$ cat config.mk
export PLATFORM = ihp-sg13g2
export DESIGN_NAME = flatten_sequencer
export DESIGN_NICKNAME = d
export VERILOG_FILES = /design/src/rtl/cnn_pkg.sv /design/src/rtl/flatten_skid_fifo.sv /design/src/rtl/flatten_sequencer.sv
export SDC_FILE = /design/constraint.sdc
export NUM_CORES = 1
export LEC_CHECK = 0
export ABC_AREA = 1
export BUFFER_PORTS_ARGS = -buffer_cell sg13g2_buf_1
export CAP_MARGIN = 15
export CELL_PAD_IN_SITES_DETAIL_PLACEMENT = 0
export CELL_PAD_IN_SITES_GLOBAL_PLACEMENT = 1
export CORE_ASPECT_RATIO = 1.4
export CORE_MARGIN = 25
export CORE_UTILIZATION = 46
export CTS_BUF_LIST = sg13g2_buf_4 sg13g2_buf_8 sg13g2_buf_16
export DETAILED_ROUTE_END_ITERATION = 10
export PLACE_DENSITY = 0.88
export REMOVE_ABC_BUFFERS = 1
export SKIP_CTS_REPAIR_TIMING = 1
export SLEW_MARGIN = 20
export SYNTH_ARGS = -nofsm -noshare
export SYNTH_HDL_FRONTEND = slang
export SYNTH_SLANG_ARGS = --single-unit
$ cat constraint.sdc
create_clock -name clock -period 1.46 [get_ports clock]
set_input_delay 0.073 -clock clock [delete_from_list [all_inputs] [get_ports clock]]
set_output_delay 0.073 -clock clock [all_outputs]
set_load 0.05 [all_outputs]
$ cat src/rtl/cnn_pkg.sv
// Shared types and default dimensions for the flattening stage between pooling and the dense layer.
package cnn_pkg;

  localparam int DEF_NUM_FEATURES           = 10;
  localparam int DEF_POOLED_HEIGHT          = 10;
  localparam int DEF_POOLED_WIDTH           = 10;
  localparam int DEF_CONVOLUTION_DATA_WIDTH = 8;
  localparam int DEF_FLATTENED_LENGTH       = DEF_NUM_FEATURES * DEF_POOLED_HEIGHT * DEF_POOLED_WIDTH;
  localparam int DEF_ADDR_WIDTH             = $clog2(DEF_FLATTENED_LENGTH);

  typedef enum logic [1:0] {
    IDLE  = 2'd0,
    RUN   = 2'd1,
    DRAIN = 2'd2,
    DONE  = 2'd3
  } flat_state_t;

  typedef struct packed {
    logic [DEF_CONVOLUTION_DATA_WIDTH-1:0] data;
    logic [DEF_ADDR_WIDTH-1:0]             index;
  } flat_entry_t;

  // Counter width for a modulus n, never narrower than one bit.
  function automatic int cnt_width(input int n);
    return (n > 1) ? $clog2(n) : 1;
  endfunction

endpackage

$ cat src/rtl/flatten_skid_fifo.sv
// Two-entry skid FIFO: head is visible combinationally, push and pop same cycle, zero-latency pop.
// A push into a full FIFO is only accepted together with a pop; count is then unchanged.
module flatten_skid_fifo #(
  parameter type entry_t = cnn_pkg::flat_entry_t
) (
  input  logic       clock_i,
  input  logic       reset_n_i,
  input  logic       push_i,
  input  entry_t     push_entry_i,
  input  logic       pop_i,
  output entry_t     head_o,
  output logic       full_o,
  output logic       empty_o,
  output logic [1:0] count_o
);

  entry_t     mem_q [2];
  logic       wr_ptr_q, rd_ptr_q;
  logic [1:0] count_q, count_d;
  logic       do_push, do_pop;

  assign full_o  = (count_q == 2'd2);
  assign empty_o = (count_q == 2'd0);
  assign count_o = count_q;
  assign head_o  = mem_q[rd_ptr_q];

  assign do_pop  = pop_i & ~empty_o;
  assign do_push = push_i & (~full_o | do_pop);

  always_comb begin
    count_d = count_q + {1'b0, do_push} - {1'b0, do_pop};
  end

  always_ff @(posedge clock_i or negedge reset_n_i) begin
    if (!reset_n_i) begin
      mem_q[0] <= '0;
      mem_q[1] <= '0;
      wr_ptr_q <= 1'b0;
      rd_ptr_q <= 1'b0;
      count_q  <= 2'd0;
    end else begin
      if (do_push) begin
        mem_q[wr_ptr_q] <= push_entry_i;
        wr_ptr_q        <= ~wr_ptr_q;
      end
      if (do_pop) begin
        rd_ptr_q <= ~rd_ptr_q;
      end
      count_q <= count_d;
    end
  end

endmodule

$ cat src/rtl/flatten_sequencer.sv
// Walks the pooled maps, reads the 1-cycle RAM and streams a flattened vector over valid/ready.
// Reads are throttled so FIFO entries plus in-flight reads never exceed 2; FLATTEN_CHANNEL_LAST_EN selects HWC walk order.
module flatten_sequencer #(
  parameter int NUM_FEATURES           = cnn_pkg::DEF_NUM_FEATURES,
  parameter int POOLED_HEIGHT          = cnn_pkg::DEF_POOLED_HEIGHT,
  parameter int POOLED_WIDTH           = cnn_pkg::DEF_POOLED_WIDTH,
  parameter int FLATTENED_LENGTH       = NUM_FEATURES * POOLED_HEIGHT * POOLED_WIDTH,
  parameter int CONVOLUTION_DATA_WIDTH = cnn_pkg::DEF_CONVOLUTION_DATA_WIDTH,
  parameter int ADDR_WIDTH             = $clog2(FLATTENED_LENGTH)
) (
  input  logic                              clock,
  input  logic                              reset_n,
  input  logic                              flatten_start,
  output logic                              pool_rd_en,
  output logic [ADDR_WIDTH-1:0]             pool_rd_addr,
  input  logic [CONVOLUTION_DATA_WIDTH-1:0] pool_rd_data,
  output logic                              flat_valid,
  input  logic                              flat_ready,
  output logic [CONVOLUTION_DATA_WIDTH-1:0] flat_data,
  output logic [ADDR_WIDTH-1:0]             flat_index,
  output logic                              flatten_busy,
  output logic                              flatten_done
);
  import cnn_pkg::*;

  localparam int FW       = cnt_width(NUM_FEATURES);
  localparam int RW       = cnt_width(POOLED_HEIGHT);
  localparam int CW       = cnt_width(POOLED_WIDTH);
  localparam int MAP_SIZE = POOLED_HEIGHT * POOLED_WIDTH;

  typedef struct packed {
    logic [CONVOLUTION_DATA_WIDTH-1:0] data;
    logic [ADDR_WIDTH-1:0]             index;
  } entry_t;

  flat_state_t           state_q, state_d;
  logic [FW-1:0]         feat_q, feat_d;
  logic [RW-1:0]         row_q, row_d;
  logic [CW-1:0]         col_q, col_d;
  logic [ADDR_WIDTH-1:0] addr_q, addr_d, ret_idx_q, ret_idx_d;
  logic                  inflight_q;
  logic                  fifo_full, fifo_empty, pop, can_issue;
  logic                  feat_last, row_last, col_last, is_last;
  logic [1:0]            fifo_count;
  logic [2:0]            occ;
  entry_t                push_entry, head;

  assign feat_last = (feat_q == FW'(NUM_FEATURES - 1));
  assign row_last  = (row_q == RW'(POOLED_HEIGHT - 1));
  assign col_last  = (col_q == CW'(POOLED_WIDTH - 1));
  assign is_last   = feat_last & row_last & col_last;

  assign pop = ~fifo_empty & flat_ready;
  assign occ = {1'b0, fifo_count} + {2'b0, inflight_q};

  // An entry leaving this cycle frees room for a new read.
  always_comb begin
    if (fifo_full) can_issue = pop & ~inflight_q;
    else           can_issue = (occ < 3'd2) || ((occ == 3'd2) && pop);
  end

  always_ff @(posedge clock or negedge reset_n) begin
    if (!reset_n) state_q <= IDLE;
    else          state_q <= state_d;
  end

  // DRAIN also exits on the final pop itself so done lands one cycle after the last handshake.
  always_comb begin
    state_d = state_q;
    case (state_q)
      IDLE:    if (flatten_start) state_d = RUN;
      RUN:     if (pool_rd_en && is_last) state_d = DRAIN;
      DRAIN:   if (!inflight_q && (fifo_empty || (fifo_count == 2'd1 && pop))) state_d = DONE;
      default: state_d = IDLE;
    endcase
  end

  always_comb begin
    pool_rd_en   = (state_q == RUN) && can_issue;
    flatten_busy = (state_q != IDLE);
    flatten_done = (state_q == DONE);
  end

  always_comb begin
    feat_d    = feat_q;
    row_d     = row_q;
    col_d     = col_q;
    addr_d    = addr_q;
    ret_idx_d = inflight_q ? ret_idx_q + 1'b1 : ret_idx_q;
    if (state_q == IDLE) begin
      feat_d    = '0;
      row_d     = '0;
      col_d     = '0;
      addr_d    = '0;
      ret_idx_d = '0;
    end else if (pool_rd_en) begin
`ifdef FLATTEN_CHANNEL_LAST_EN
      // Feature innermost: hop one map per step, rewind to the next pixel of map 0 on wrap.
      if (feat_last) begin
        feat_d = '0;
        addr_d = addr_q - ADDR_WIDTH'((NUM_FEATURES - 1) * MAP_SIZE) + 1'b1;
        if (col_last) begin
          col_d = '0;
          row_d = row_last ? '0 : row_q + 1'b1;
        end else begin
          col_d = col_q + 1'b1;
        end
      end else begin
        feat_d = feat_q + 1'b1;
        addr_d = addr_q + ADDR_WIDTH'(MAP_SIZE);
      end
`else
      addr_d = addr_q + 1'b1;
      if (col_last) begin
        col_d = '0;
        if (row_last) begin
          row_d  = '0;
          feat_d = feat_last ? '0 : feat_q + 1'b1;
        end else begin
          row_d = row_q + 1'b1;
        end
      end else begin
        col_d = col_q + 1'b1;
      end
`endif
    end
  end

  always_ff @(posedge clock or negedge reset_n) begin
    if (!reset_n) begin
      feat_q     <= '0;
      row_q      <= '0;
      col_q      <= '0;
      addr_q     <= '0;
      ret_idx_q  <= '0;
      inflight_q <= 1'b0;
    end else begin
      feat_q     <= feat_d;
      row_q      <= row_d;
      col_q      <= col_d;
      addr_q     <= addr_d;
      ret_idx_q  <= ret_idx_d;
      inflight_q <= pool_rd_en;
    end
  end

  assign push_entry.data  = pool_rd_data;
  assign push_entry.index = ret_idx_q;

  flatten_skid_fifo #(.entry_t(entry_t)) u_fifo (
    .clock_i      (clock),
    .reset_n_i    (reset_n),
    .push_i       (inflight_q),
    .push_entry_i (push_entry),
    .pop_i        (pop),
    .head_o       (head),
    .full_o       (fifo_full),
    .empty_o      (fifo_empty),
    .count_o      (fifo_count)
  );

  assign pool_rd_addr = addr_q;
  assign flat_valid   = ~fifo_empty;
  assign flat_data    = head.data;
  assign flat_index   = head.index;

endmodule

### After elaboration in Yosys (flattened, before gate mapping)

Cells that the tools add are included.

| operators by class | value |
|---|---|
| add/subtract/negate cells | 8 |
| order comparisons | 4 |
| bitwise gates (word level) | 14 |
| multiplexer cells | 27 |
| reduce and logical (&&, ||, !) cells | 19 |
| equality and inequality tests | 12 |

Operator list:

| cell | count |
|---|---|
| 18-bit two-way mux | 4 |
| 4-bit two-way mux | 12 |
| 10-bit two-way mux | 4 |
| 36-bit bitwise mux | 1 |
| 10-bit by 1-bit adder with 10-bit output, second input constant | 2 |
| 18-bit demux with 1-bit select | 1 |
| 4-bit by 1-bit adder with 4-bit output, second input constant | 3 |
| 4-bit == test, second input constant | 3 |
| 2-bit nonzero test | 5 |
| 1-bit bitwise AND | 6 |
| 2-bit == test, second input constant | 3 |
| 1-bit logical AND | 6 |
| 2-bit two-way mux | 3 |
| 2-bit inequality test, second input constant | 3 |
| 2-bit one-hot mux with 3 select lines | 1 |
| 3-bit AND reduction | 2 |
| 1-bit inverter | 5 |
| 2-bit by 1-bit == test with 1-bit output, second input constant | 2 |
| 2-bit >= comparator, second input constant | 2 |
| 2-bit logical NOT | 2 |
| 1-bit inverter with 2-bit output | 2 |
| 2-bit by 1-bit adder with 3-bit output | 1 |
| 3-bit by 2-bit == test with 1-bit output, second input constant | 1 |
| 3-bit by 2-bit < comparator with 1-bit output, second input constant | 1 |
| 8 further kinds | 9 |

| storage, ports and cells | value |
|---|---|
| register bits after elaboration | 75 |
| logic and storage cells | 98 |
| output and inout bits | 32 |
| input port bits | 12 |

### Depth between registers and ports, before layout

Gate-level depths: netlist (run 1).

| depth | value |
|---|---|
| word-level depth | 10 |
| mapped depth | 12 |
| mapped depth without buffers | 11 |

### By module

A second synthesis (run 1) with hierarchy kept.

| unflattened totals | value |
|---|---|
| cells, all modules | 407 |
| area total of the unflattened synthesis | 6644.3 um2 |

Modules (own cells, without submodules):

| module | area an instance (um2) | instances | cells each |
|---|---|---|---|
| flatten_skid_fifo | 3389.3 | 1 | 185 |
| flatten_sequencer | 3255.0 | 1 | 222 |

### Worst setup path before layout (run 1)

Ideal clock, no wire load.

| path | value |
|---|---|
| path kind | reg2reg |
| start point | register addr_q[0], in the netlist pool_rd_addr[0] |
| end point | register addr_q[6], in the netlist pool_rd_addr[6] |
| stages on the path, launching flop included | 8 |
| path slack | 0.287 ns |
| buffers on the path | 0 |
| arrival | 1.043 ns |
| clock period less this slack | 1.173 ns |
| cells stage by stage | dfrbpq_1 nand2_1 nor3_1 and2_1 inv_1 nor2_1 a21oi_1 nor3_1 |

| on the way | value |
|---|---|
| cells in the longest elaborated chain, start to end | 3 |

Ends and longest elaborated chain:

| element | line | source |
|---|---|---|
| from (decl) | flatten_sequencer.sv:40 | `logic [ADDR_WIDTH-1:0] addr_q, addr_d, ret_idx_q, ret_idx_d;` |
| from (signal assigned) | flatten_sequencer.sv:141 | `addr_q <= addr_d;` |
| 10-bit by 1-bit adder with 10-bit output | flatten_sequencer.sv:113 | `addr_d = addr_q + 1'b1;` |
| 10-bit two-way mux | flatten_sequencer.sv:96 | `end else if (pool_rd_en) begin` |
| 10-bit two-way mux | flatten_sequencer.sv:90 | `if (state_q == IDLE) begin` |

No other way between the ends. The select of a mux whose other input is x is not followed.
A chain may end at the register's enable or synchronous reset.

### Final worst setup path (run 1)

| path | value |
|---|---|
| start point | register u_fifo.count_q[1], in the netlist u_fifo.count_o[1] |
| end point | output pool_rd_en |

| on the way | value |
|---|---|
| cells in the longest elaborated chain, start to end | 7 |
| elaborated cells between the ends (all ways) | 12 |
| classes of those cells | add/sub (1); order compare (1); eq/ne (2); mux (1); bitwise (3); reduce/logical (4) |

Ends and longest elaborated chain:

| element | line | source |
|---|---|---|
| from (decl) | flatten_skid_fifo.sv:19 | `logic [1:0] count_q, count_d;` |
| from (signal assigned) | flatten_skid_fifo.sv:49 | `count_q <= count_d;` |
| parallel branches: the longest is 5 deep, another holds 2-bit by 1-bit adder with 3-bit output | - |  |
| 1-bit two-way mux (*) | flatten_sequencer.sv:58 | `if (fifo_full) can_issue = pop & ~inflight_q;` |
| 1-bit logical AND (*) | flatten_sequencer.sv:79 | `pool_rd_en = (state_q == RUN) && can_issue;` |
| to (decl) | flatten_sequencer.sv:14 | `output logic pool_rd_en,` |

Every way passes the cells marked *.

==> results.md, run 1 <==
* R2R Path End: u_fifo.mem_q[10]$_DFFE_PN0P_
* Share of layout cells above drive strength 1 at 9.70%
* Int Pwr at 6310 uW
* Starting Density at 47.3%
* Yosys Warn Count at 1
* H-tree depth at 4
* Clk network pwr share at 26.1%
* DIE AREA at 28300 sq um
* Post-synth top area share at 57.7%
* FF-to-FF setup slack at 160 ps
* # setup viols final at 0
* Worst Reg-to-Reg Cells at 6
* Most frequent cells in the layout: nand2_1, dfrbpq_1, buf_1
* Core area at 13500 sq um
* CTS buffer count at 17
* Max-slew violation count at 0
* CTS tree: done
* Clock buffer depth at 2
* DP Area at 6870 sq um
* Sw frac at 29.4%
* Drt wl/cell at 21.6 um
* P_sw at 2630 uW
* Failing checks: fanout limit
* Status: finished, violations left
* Critical R2R Launch: u_fifo.count_o[0]$_DFF_PN0_
* Leak at 0.403 uW
* CTS sink cnt at 75
* Port-buffer cells at 43
* Congestion Overflow GR at 0
* Clock slew at reported path FFs at 30 ps
* Residual DRC at 0
* RePlAce Congestion at 0.519
* Most used DFF post-synth: dfrbpq_1
* Worst setup EP type: output port
* Commonest non-fill, non-tap cell in the layout: nand2_1
* I/O pin cnt at 44
* Least-Margin Pin Slew at 344 ps
* Inserted Diodes at 0
* Site Rows at 36
* Final antenna-violating net count at 0
* Reg power frac at 45.0%
* Tmin final at 1400 ps
* Mapped Cells at 393
* Clock Skew at 10.3 ps
* First-pass GRT wire length at 17100 um
* Initial antenna violation count at 0
* Slew HR at 86.3%
* Layout area overhead at 23.6%
* Die Height at 189 um
* Fin area at 7870 sq um
* Area leader, netlist: dfrbpq_1
* FF+latch count, synth at 75
* Synth area leaders: dfrbpq_1, nand2_1, o21ai_1
* Setup CP Type: register to output port
* WL Metal3 at 4150 um
* Synthesized area per cell at 16.2 sq um
* Worst path required time at 1390 ps
* Power density cells at 1140 nW/um^2
* Mapped cell area at 6370 sq um
* Iter 0 DRT Violations at 146
* Pre-antenna DRT Iters at 4
* Clock Latency Late Sink at 450 ps
* Total Routing Usage GR at 5.30%
* CP max FO at 6
* Final HPWL DP at 8260 um
* Die Wd at 149 um
* Min-Delay Path Class: input pin to async pin
* Metal4 WL post-DR at 195 um
* Comb pwr share at 29.0%
* Period utilization at 95.6%
* Min Hold Slack at 33.7 ps
* CTS Root Cell: buf_4
* # nets final at 504
* Via density per instance at 5.57
* Synth unique cells at 28
* Vias post-DR at 2755
* WP data arrival at 1320 ps
* Endpoints failing hold at 0
* Largest net degree at the start of global routing at 17
* Well-Tap Cells at 0
* Max Cap Viol at 0
* RSZ-0062 raised after global routing: yes
* Final WL at 10700 um
* Fmax at 716 MHz
* Seq/Total Area, Yosys at 57.7%
* Max-fanout violation count at 1
* Number of global-route vias before repair at 2745
* Startpoint type of the worst setup path: register
* Worst vdd rail ir drop at 11.1 mV
* Metal2 Wirelength at 6350 um
-- power by group through the flow --
stage	logic, uW	registers [uW]	clock network, uW
2_1_floorplan	1640	4140	0
3_3_place_gp	2440	4030	0
3_5_place_dp	2500	4050	0
4_1_cts	2520	4020	2370
5_1_grt	2860	4080	2460
6_report	2590	4020	2330
-- final cells by class --
cell class | count | area, sq um
Timing Repair Buffer | 92 | 827
Sequential cell | 75 | 3670
Clock buffer | 17 | 740
Inverter | 59 | 332
Multi-Input combinational cell | 247 | 2270
Clock inverter | 5 | 27.2
Fill cell | 697 | 5580
-- metrics by stage --
stage	instances	setup slack, ps	total power (uW)	utilization (%)	TNS, ps
4_1_cts	482	-193	8920	56.8	-249
2_1_floorplan	381	-78.8	5770	-	-315
6_report	495	63.8	8940	58.5	0
3_3_place_gp	460	179	6470	51.1	0
3_5_place_dp	460	126	6550	51.1	0
5_1_grt	495	-82.0	9390	58.5	-82.0
-- critical path, stage by stage, from the launching register on --
cell      delay, ps
dfrbpq_1        210
inv_4            40
nor2_2           80
a21oi_2         120
nand2_2          60
nand3_1          70
buf_4           100
inv_2            60
buf_4           140
-- per-layer routing --
layer	global-route usage, %	part of all wire (%)	vias to the layer above
Metal5	0	0	-
Metal4	0	1.8	0
Metal3	7.39	39	26
Metal2	14.6	59	1204
Metal1	-	-	1525
-- registers in the layout (all words and copies together) (netlist names) --
register and flops:
ret_idx_q 10, feat_q 4, pool_rd_addr 10, state_q 2, u_fifo.rd_ptr_q 1, u_fifo.wr_ptr_q 1, row_q 4, col_q 4
inflight_q 1, u_fifo.count_o 2, u_fifo.mem_q 36
-- how the worst max path moves through the flow --
stage,to,cells past startpoint,start,slack [ps]
floorplan,feat_q[1]$_DFFE_PN0P_,7,state_q[1]$_DFFE_PN0P_,-80
global placement,u_fifo.mem_q[10]$_DFFE_PN0P_,7,u_fifo.count_o[1]$_DFF_PN0_,180
detailed placement,feat_q[1]$_DFFE_PN0P_,10,u_fifo.count_o[1]$_DFF_PN0_,130
CTS,pool_rd_en,7,u_fifo.count_o[1]$_DFF_PN0_,-190
global route,pool_rd_en,8,u_fifo.count_o[1]$_DFF_PN0_,-80
finish,pool_rd_en,8,u_fifo.count_o[1]$_DFF_PN0_,60
-- Yosys cell counts, types with 3 or more instances --
master / count
nand4_1: 5
a21oi_1: 18
nand2b_1: 3
nand3_1: 7
o21ai_1: 46
nor3_1: 17
nand2_2: 5
dfrbpq_1: 75
xnor2_1: 5
nor2b_1: 3
nor2_1: 34
nand2_1: 77
buf_1: 10
mux2_1: 14
inv_1: 56
-- cell families (layout without fill, tap and decap cells) --
family,Yosys count,after routing,synth area share (%)
simple gates,160,160,20.5
flops,75,75,57.7
buf+inv,71,173,6.70
xor+xnor,7,7,1.60
compound gates,66,66,9.52
mux,14,14,3.99
Power figures use the tool's default switching activity.
==> run 2, diff against run 1 <==
--- a/config.mk
+++ b/config.mk
@@ -7,7 +7,6 @@
 export LEC_CHECK = 0
 export ABC_AREA = 1
 export BUFFER_PORTS_ARGS = -buffer_cell sg13g2_buf_1
-export CAP_MARGIN = 15
 export CELL_PAD_IN_SITES_DETAIL_PLACEMENT = 0
 export CELL_PAD_IN_SITES_GLOBAL_PLACEMENT = 1
 export CORE_ASPECT_RATIO = 1.4
@@ -15,10 +14,12 @@
 export CORE_UTILIZATION = 46
 export CTS_BUF_LIST = sg13g2_buf_4 sg13g2_buf_8 sg13g2_buf_16
 export DETAILED_ROUTE_END_ITERATION = 10
+export HOLD_SLACK_MARGIN = 0.05
 export PLACE_DENSITY = 0.88
 export REMOVE_ABC_BUFFERS = 1
 export SKIP_CTS_REPAIR_TIMING = 1
 export SLEW_MARGIN = 20
 export SYNTH_ARGS = -nofsm -noshare
 export SYNTH_HDL_FRONTEND = slang
+export SYNTH_HIERARCHICAL = 1
 export SYNTH_SLANG_ARGS = --single-unit
==> run 2 against run 1 <==
The flow still finishes with violations (fanout limit). First-iteration DRC count is 8.9% lower. Clock power about the same. Cell area up 1.5%. Worst setup slack gained 51 ps. Largest cell class unchanged. Largest power group unchanged.
==> results.md, run 2 <==
* Synth unique cells at 27 (-3.6%)
* CP max FO at 7 (+1)
* Clock Latency Late Sink at 290 ps (-160 ps)
* Max Cap Viol at 0 (unchanged)
* Setup CP Type: register to register
* # setup viols final at 0 (unchanged)
* Most frequent cells in the layout: buf_1, dfrbpq_1, nand2_1
* Power density cells at 1190 nW/um^2 (+5.0%)
* Filler cells at 739 (+6.0%)
* Min-Delay Path Class: input pin to register
* Via density per instance at 5.67 (+1.8%)
* Mapped Cells at 407 (+3.6%)
* Core area at 14100 sq um (+4.8%)
* Max-slew violation count at 0 (unchanged)
* Clock buffer depth at 2 (unchanged)
* CTS buffer count at 17 (unchanged)
* Startpoint type of the worst setup path: register
* Final WL at 11000 um (+3.2%)
* Fmax at 743 MHz (+3.8%)
* Reg area at 3670 sq um (unchanged)
* Drt wl/cell at 21.6 um (about the same)
* CTS sink cnt at 75 (unchanged)
* Layout area overhead at 20.2%
* Die Height at 192 um (+1.6%)
* Post-synth top area share at 55.3% (-2.4 points)
* Failing checks: fanout limit
* First-pass GRT wire length at 17700 um (+4.0%)
* Final core utilization at 56.7% (-1.8 points)
* Synth cell count leaders: dfrbpq_1, nand2_1, inv_1, o21ai_1, nor2_1
* Period utilization at 92.1% (-3.5 points)
* Clock Skew at 13.2 ps (+2.88 ps)
* Count leader, synth: dfrbpq_1
* Least-Margin Pin Slew at 238 ps (-106 ps)
* Starting Density at 47.1% (-0.19 points)
* Mapped cell area at 6640 sq um (+4.4%)
* Residual DRC at 0 (unchanged)
* Worst setup EP type: register
* Worst path required time at 1610 ps (+220 ps)
* FF+latch count, synth at 75 (unchanged)
* Yosys Warn Count at 4 (+3)
* Port-buffer cells at 43 (unchanged)
* Status: finished, violations left
* Seq/Total Area, Yosys at 55.3% (-2.4 points)
* Synth area leaders: dfrbpq_1, nand2_1, o21ai_1
* Initial antenna violation count at 0 (unchanged)
* Total Power at 9520 uW (+6.5%)
* Most used DFF post-synth: dfrbpq_1
* Slew HR at 90.5% (+4.2 points)
* Worst vdd rail ir drop at 13.3 mV (+21%)
* Inst Count DP at 474 (+3.0%)
* Leak at 0.438 uW (+8.5%)
* Final std cells w/o fill at 511 (+3.2%)
* Inserted Diodes at 0 (unchanged)
* Area leader, netlist: dfrbpq_1
* # nets final at 520 (+3.2%)
* Synthesized area per cell at 16.3 sq um (+0.77%)
* Largest net degree at the start of global routing at 17 (unchanged)
* Max-fanout violation count at 1 (unchanged)
* Worst Reg-to-Reg Cells at 11 (+5)
* Clock slew at reported path FFs at 30 ps (about the same)
* I/O pin cnt at 44 (unchanged)
* WP data arrival at 1500 ps (+180 ps)
* Site Rows at 37 (+2.8%)
* Top reg by flops: u_fifo/mem_q
* CTS Root Cell: buf_8
* Hold Path Depth at 4
* Commonest non-fill, non-tap cell in the layout: buf_1
* Share of layout cells above drive strength 1 at 8.61% (-1.1 points)
* Total Routing Usage GR at 5.25% (-0.052 points)
* Iter 0 DRT Violations at 133 (-8.9%)
* H-tree depth at 4 (unchanged)
* Congestion Overflow GR at 0 (unchanged)
* Vias post-DR at 2896 (+5.1%)
* Endpoints failing hold at 0 (unchanged)
* Final HPWL DP at 8490 um (+2.8%)
* Final antenna-violating net count at 0 (unchanged)
* CTS tree: done
* Well-Tap Cells at 0 (unchanged)
* Number of global-route vias before repair at 2873 (+4.7%)
* Pre-antenna DRT Iters at 5 (+1)
* RePlAce Congestion at 0.488 (-6.0%)
* Multi-input gate area at 2450 sq um (+7.8%)
* Tmin final at 1350 ps (-51.0 ps)
* Die Wd at 152 um (+1.4%)
* RSZ-0062 raised after global routing: no
* Max reg flops at 36 (unchanged)
* DIE AREA at 29100 sq um (+3.0%)
run 2: cell count changes after synthesis, sizes merged, moves of 4 or more:
| cell | before | now |
|---|---|---|
| nand2 | 82 | 77 |
| nand3 | 7 | 17 |
| o21ai | 46 | 50 |
| nor2b | 3 | 7 |
| nor2 | 36 | 44 |
| a21oi | 19 | 15 |
| mux2 | 14 | 18 |
run 2: worst max-delay path, stage by stage, from the launching register on:
cell      delay, ps
dfrbpq_1        230
nor2_1          110
inv_4            40
nand2_2          60
inv_1            60
inv_2            40
nand3_1          50
nand2_2         100
nor2_2          180
buf_1           210
nand2_1          80
o21ai_1          50
run 2: kinds of logic (layout without fill, tap and decap cells):
family,after synthesis,in the layout,synth area share [%]
simple gates,173,173,21.3
flops,75,75,55.3
buf+inv,68,172,7.92
compound gates,67,67,9.23
mux,18,18,4.92
xor+xnor,6,6,1.31
run 2: layer usage:
metal,vias up,wire length [um],track usage [%]
Metal1,1584,-,-
Metal3,50,4550,7.83
Metal2,1262,6250,14.0
Metal5,-,0,0
Metal4,0,254,0
run 2: through the flow:
step	setup TNS, ps	hold slack [ps]	cell area [sq um]	setup WS (ps)
2_1_floorplan	-4360	166	6440	-239
3_3_place_gp	0	250	7020	95.2
3_5_place_dp	0	253	7020	18.4
4_1_cts	0	-57.4	7800	8.27
5_1_grt	0	68.6	7990	6.69
6_report	0	40.1	7990	115
run 2: where the power goes:
part,internal [uW],switching [uW]
clock,1650,653
combinational,997,1940
sequential,3940,348
run 2: layout make-up:
cell class                      instances  share of cell area, %
Sequential cell                        75                   46.0
Multi-Input combinational cell        264                   30.6
Timing Repair Buffer                   94                   9.63
Clock buffer                           17                   9.38
Inverter                               56                   4.00
Clock inverter                          5                  0.341
run 2: path summary, 6_finish.rpt:
path	start	to	slack, ps
min reg2reg	pool_rd_addr[5]$_DFFE_PN0P_	pool_rd_addr[5]$_DFFE_PN0P_	300
max in group asynchronous	reset_n	row_q[1]$_DFFE_PN0P_	890
min	flatten_start	state_q[0]$_DFFE_PN0P_	40
max	u_fifo/count_o[1]$_DFF_PN0_	u_fifo/mem_q[29]$_DFFE_PN0P_	110
min in group asynchronous	reset_n	u_fifo/mem_q[24]$_DFFE_PN0P_	100
max reg2reg	u_fifo/count_o[1]$_DFF_PN0_	u_fifo/mem_q[29]$_DFFE_PN0P_	110
==> run 3, diff against run 2 <==
--- a/config.mk
+++ b/config.mk
@@ -6,7 +6,7 @@
 export NUM_CORES = 1
 export LEC_CHECK = 0
 export ABC_AREA = 1
-export BUFFER_PORTS_ARGS = -buffer_cell sg13g2_buf_1
+export BUFFER_PORTS_ARGS = -buffer_cell sg13g2_buf_2
 export CELL_PAD_IN_SITES_DETAIL_PLACEMENT = 0
 export CELL_PAD_IN_SITES_GLOBAL_PLACEMENT = 1
 export CORE_ASPECT_RATIO = 1.4
@@ -14,8 +14,8 @@
 export CORE_UTILIZATION = 46
 export CTS_BUF_LIST = sg13g2_buf_4 sg13g2_buf_8 sg13g2_buf_16
 export DETAILED_ROUTE_END_ITERATION = 10
-export HOLD_SLACK_MARGIN = 0.05
 export PLACE_DENSITY = 0.88
+export RECOVER_POWER = 100
 export REMOVE_ABC_BUFFERS = 1
 export SKIP_CTS_REPAIR_TIMING = 1
 export SLEW_MARGIN = 20
==> run 3 against run 2 <==
The run still ends with fanout limit unresolved. Combinational power up 4%. Sequential share of layout area down 0.17 points. Via count up 1.8%. Maximum frequency down 0.41%. Clock power about the same. Non-clock buffer count down 7. Flip-flop and latch count unchanged. Count of clock-buffer cells in the layout unchanged. Routed wire length up 2.7%. Hold slack worse by 8.0 ps. Critical path depth up 2. Sequential power about the same.
==> results.md, run 3 (synthesis gave the netlist of run 2 again) <==
* Die Wd at 152 um (unchanged)
* Startpoint type of the worst setup path: register
* Max-slew violation count at 0 (unchanged)
* Worst setup EP type: register
* Clock slew at reported path FFs at 30 ps (about the same)
* Fmax at 740 MHz (-0.41%)
* Drt wl/cell at 22.5 um (+4.2%)
* Critical R2R Launch: u_fifo/count_o[0]$_DFF_PN0_
* Min Hold Slack at 32.1 ps (-8.01 ps)
* CTS sink cnt at 75 (unchanged)
* DIE AREA at 29100 sq um (unchanged)
* Vias post-DR at 2948 (+1.8%)
* Min-Delay Path Class: input pin to register
* RePlAce Congestion at 0.487 (-0.37%)
* Tmin final at 1350 ps (+5.48 ps)
* # setup viols final at 0 (unchanged)
* Die Height at 192 um (unchanged)
* Final antenna-violating net count at 0 (unchanged)
* Pre-CTS setup slack at 71.5 ps (+53.1 ps)
* Layout area overhead at 20.6%
* Top reg by flops: u_fifo/mem_q
* # nets final at 513 (-1.3%)
* Share of layout cells above drive strength 1 at 14.1% (+5.5 points)
* Period utilization at 92.5% (+0.38 points)
* Startpoint of the worst hold path: flatten_start
* Worst vdd rail ir drop at 23.9 mV (+79%)
* CTS Root Cell: buf_8
* First-pass GRT wire length at 17700 um (-0.41%)
* I/O pin cnt at 44 (unchanged)
* Site Rows at 37 (unchanged)
* Worst path required time at 1630 ps (+20 ps)
* Pre-antenna DRT Iters at 5 (unchanged)
* Leak at 0.440 uW (+0.63%)
* Initial antenna violation count at 0 (unchanged)
* Max reg flops at 36 (unchanged)
* Final HPWL DP at 8320 um (-2.0%)
* Port-buffer cells at 43 (unchanged)
* H-tree depth at 4 (unchanged)
* CP max FO at 7 (unchanged)
* Commonest non-fill, non-tap cell in the layout: dfrbpq_1
* Inserted Diodes at 0 (unchanged)
* Residual DRC at 0 (unchanged)
* Well-Tap Cells at 0 (unchanged)
* Sum Neg Setup Slack at 0 ps (unchanged)
* Status: finished, violations left
* WP data arrival at 1520 ps (+20 ps)
* Slew HR at 90.6% (+0.13 points)
* Setup CP Type: register to register
* Fin area at 8020 sq um (+0.36%)
* Congestion Overflow GR at 0 (unchanged)
* Clock buffer depth at 2 (unchanged)
* Final WL at 11300 um (+2.7%)
* Total Routing Usage GR at 5.30% (+0.051 points)
* Total Power at 9660 uW (+1.4%)
* Least-Margin Pin Slew at 235 ps (-3.20 ps)
* Number of global-route vias before repair at 2880 (+0.24%)
* CP startpoint: u_fifo/count_o[0]$_DFF_PN0_
* Failing checks: fanout limit
* Via density per instance at 5.85 (+3.2%)
* DP Area at 7100 sq um (+1.1%)
* Clock Skew at 4.93 ps (-8.24 ps)
* CTS tree: done
* CTS buffer count at 17 (unchanged)
* Power density cells at 1210 nW/um^2 (+1.1%)
* Endpoints failing hold at 0 (unchanged)
* Core area at 14100 sq um (unchanged)
* Most frequent cells in the layout: dfrbpq_1, nand2_1, inv_1
* Clock Latency Late Sink at 290 ps (about the same)
* Largest net degree at the start of global routing at 17 (unchanged)
* Max-fanout violation count at 1 (unchanged)
* Starting Density at 47.1% (unchanged)
* Max Cap Viol at 0 (unchanged)
* Iter 0 DRT Violations at 131 (-1.5%)
* Final worst setup slack at 109 ps (-5.48 ps)
[run 3: cell types whose count changed in the layout (fill, tap and decap cells not counted), sizes merged]
cell  delta
buf      -7
[run 3: final cells by class]
cell class / instances / area, sq um
fillers: 737 / 6080
flip-flops and latches: 75 / 3670
multi-input cells: 264 / 2450
repair buffers: 87 / 795
clock buffers: 17 / 749
inverters: 56 / 319
clock inverters: 5 / 27.2
[run 3: worst max-delay path, cell delays in order, from the launching register on]
cell and delay (ps):
dfrbpq_1 180, buf_1 140, nor2_1 110, inv_1 50, nand2_1 40, nand2_1 50, nand2_1 60, nand2_2 130
buf_1 110, buf_1 80, nor2b_2 80, and2_1 110, nor2_1 30, nor2_1 60
[run 3: final timing paths]
| kind | endpoint | slack, ps | depth (start not counted) |
|---|---|---|---|
| min | state_q[0]$_DFFE_PN0P_ | 30 | 4 |
| max in group asynchronous | ret_idx_q[4]$_DFFE_PN0P_ | 810 | 3 |
| min reg2reg | pool_rd_addr[5]$_DFFE_PN0P_ | 300 | 2 |
| min in group asynchronous | ret_idx_q[0]$_DFFE_PN0P_ | 90 | 1 |
| max reg2reg | pool_rd_addr[7]$_DFFE_PN0P_ | 110 | 13 |
| max | pool_rd_addr[7]$_DFFE_PN0P_ | 110 | 13 |
[run 3: power by group]
| part | internal (uW) | switching, uW |
|---|---|---|
| combinational | 1080 | 1970 |
| sequential | 3940 | 360 |
| clock | 1650 | 666 |
[run 3: per-layer routing]
metal | GRT usage, % | routed length [um] | up-vias
Metal1 | - | - | 1575
Metal2 | 14.0 | 6480 | 1321
Metal3 | 7.83 | 4600 | 52
Metal4 | 0.142 | 269 | 0
Metal5 | 0 | 0 | -
[run 3: metrics by stage]
step,util (%),cells
after floorplan,-,395
after global placement,50.4,471
after detailed placement,50.4,471
after CTS,55.9,493
after global routing,56.9,504
final,56.9,504
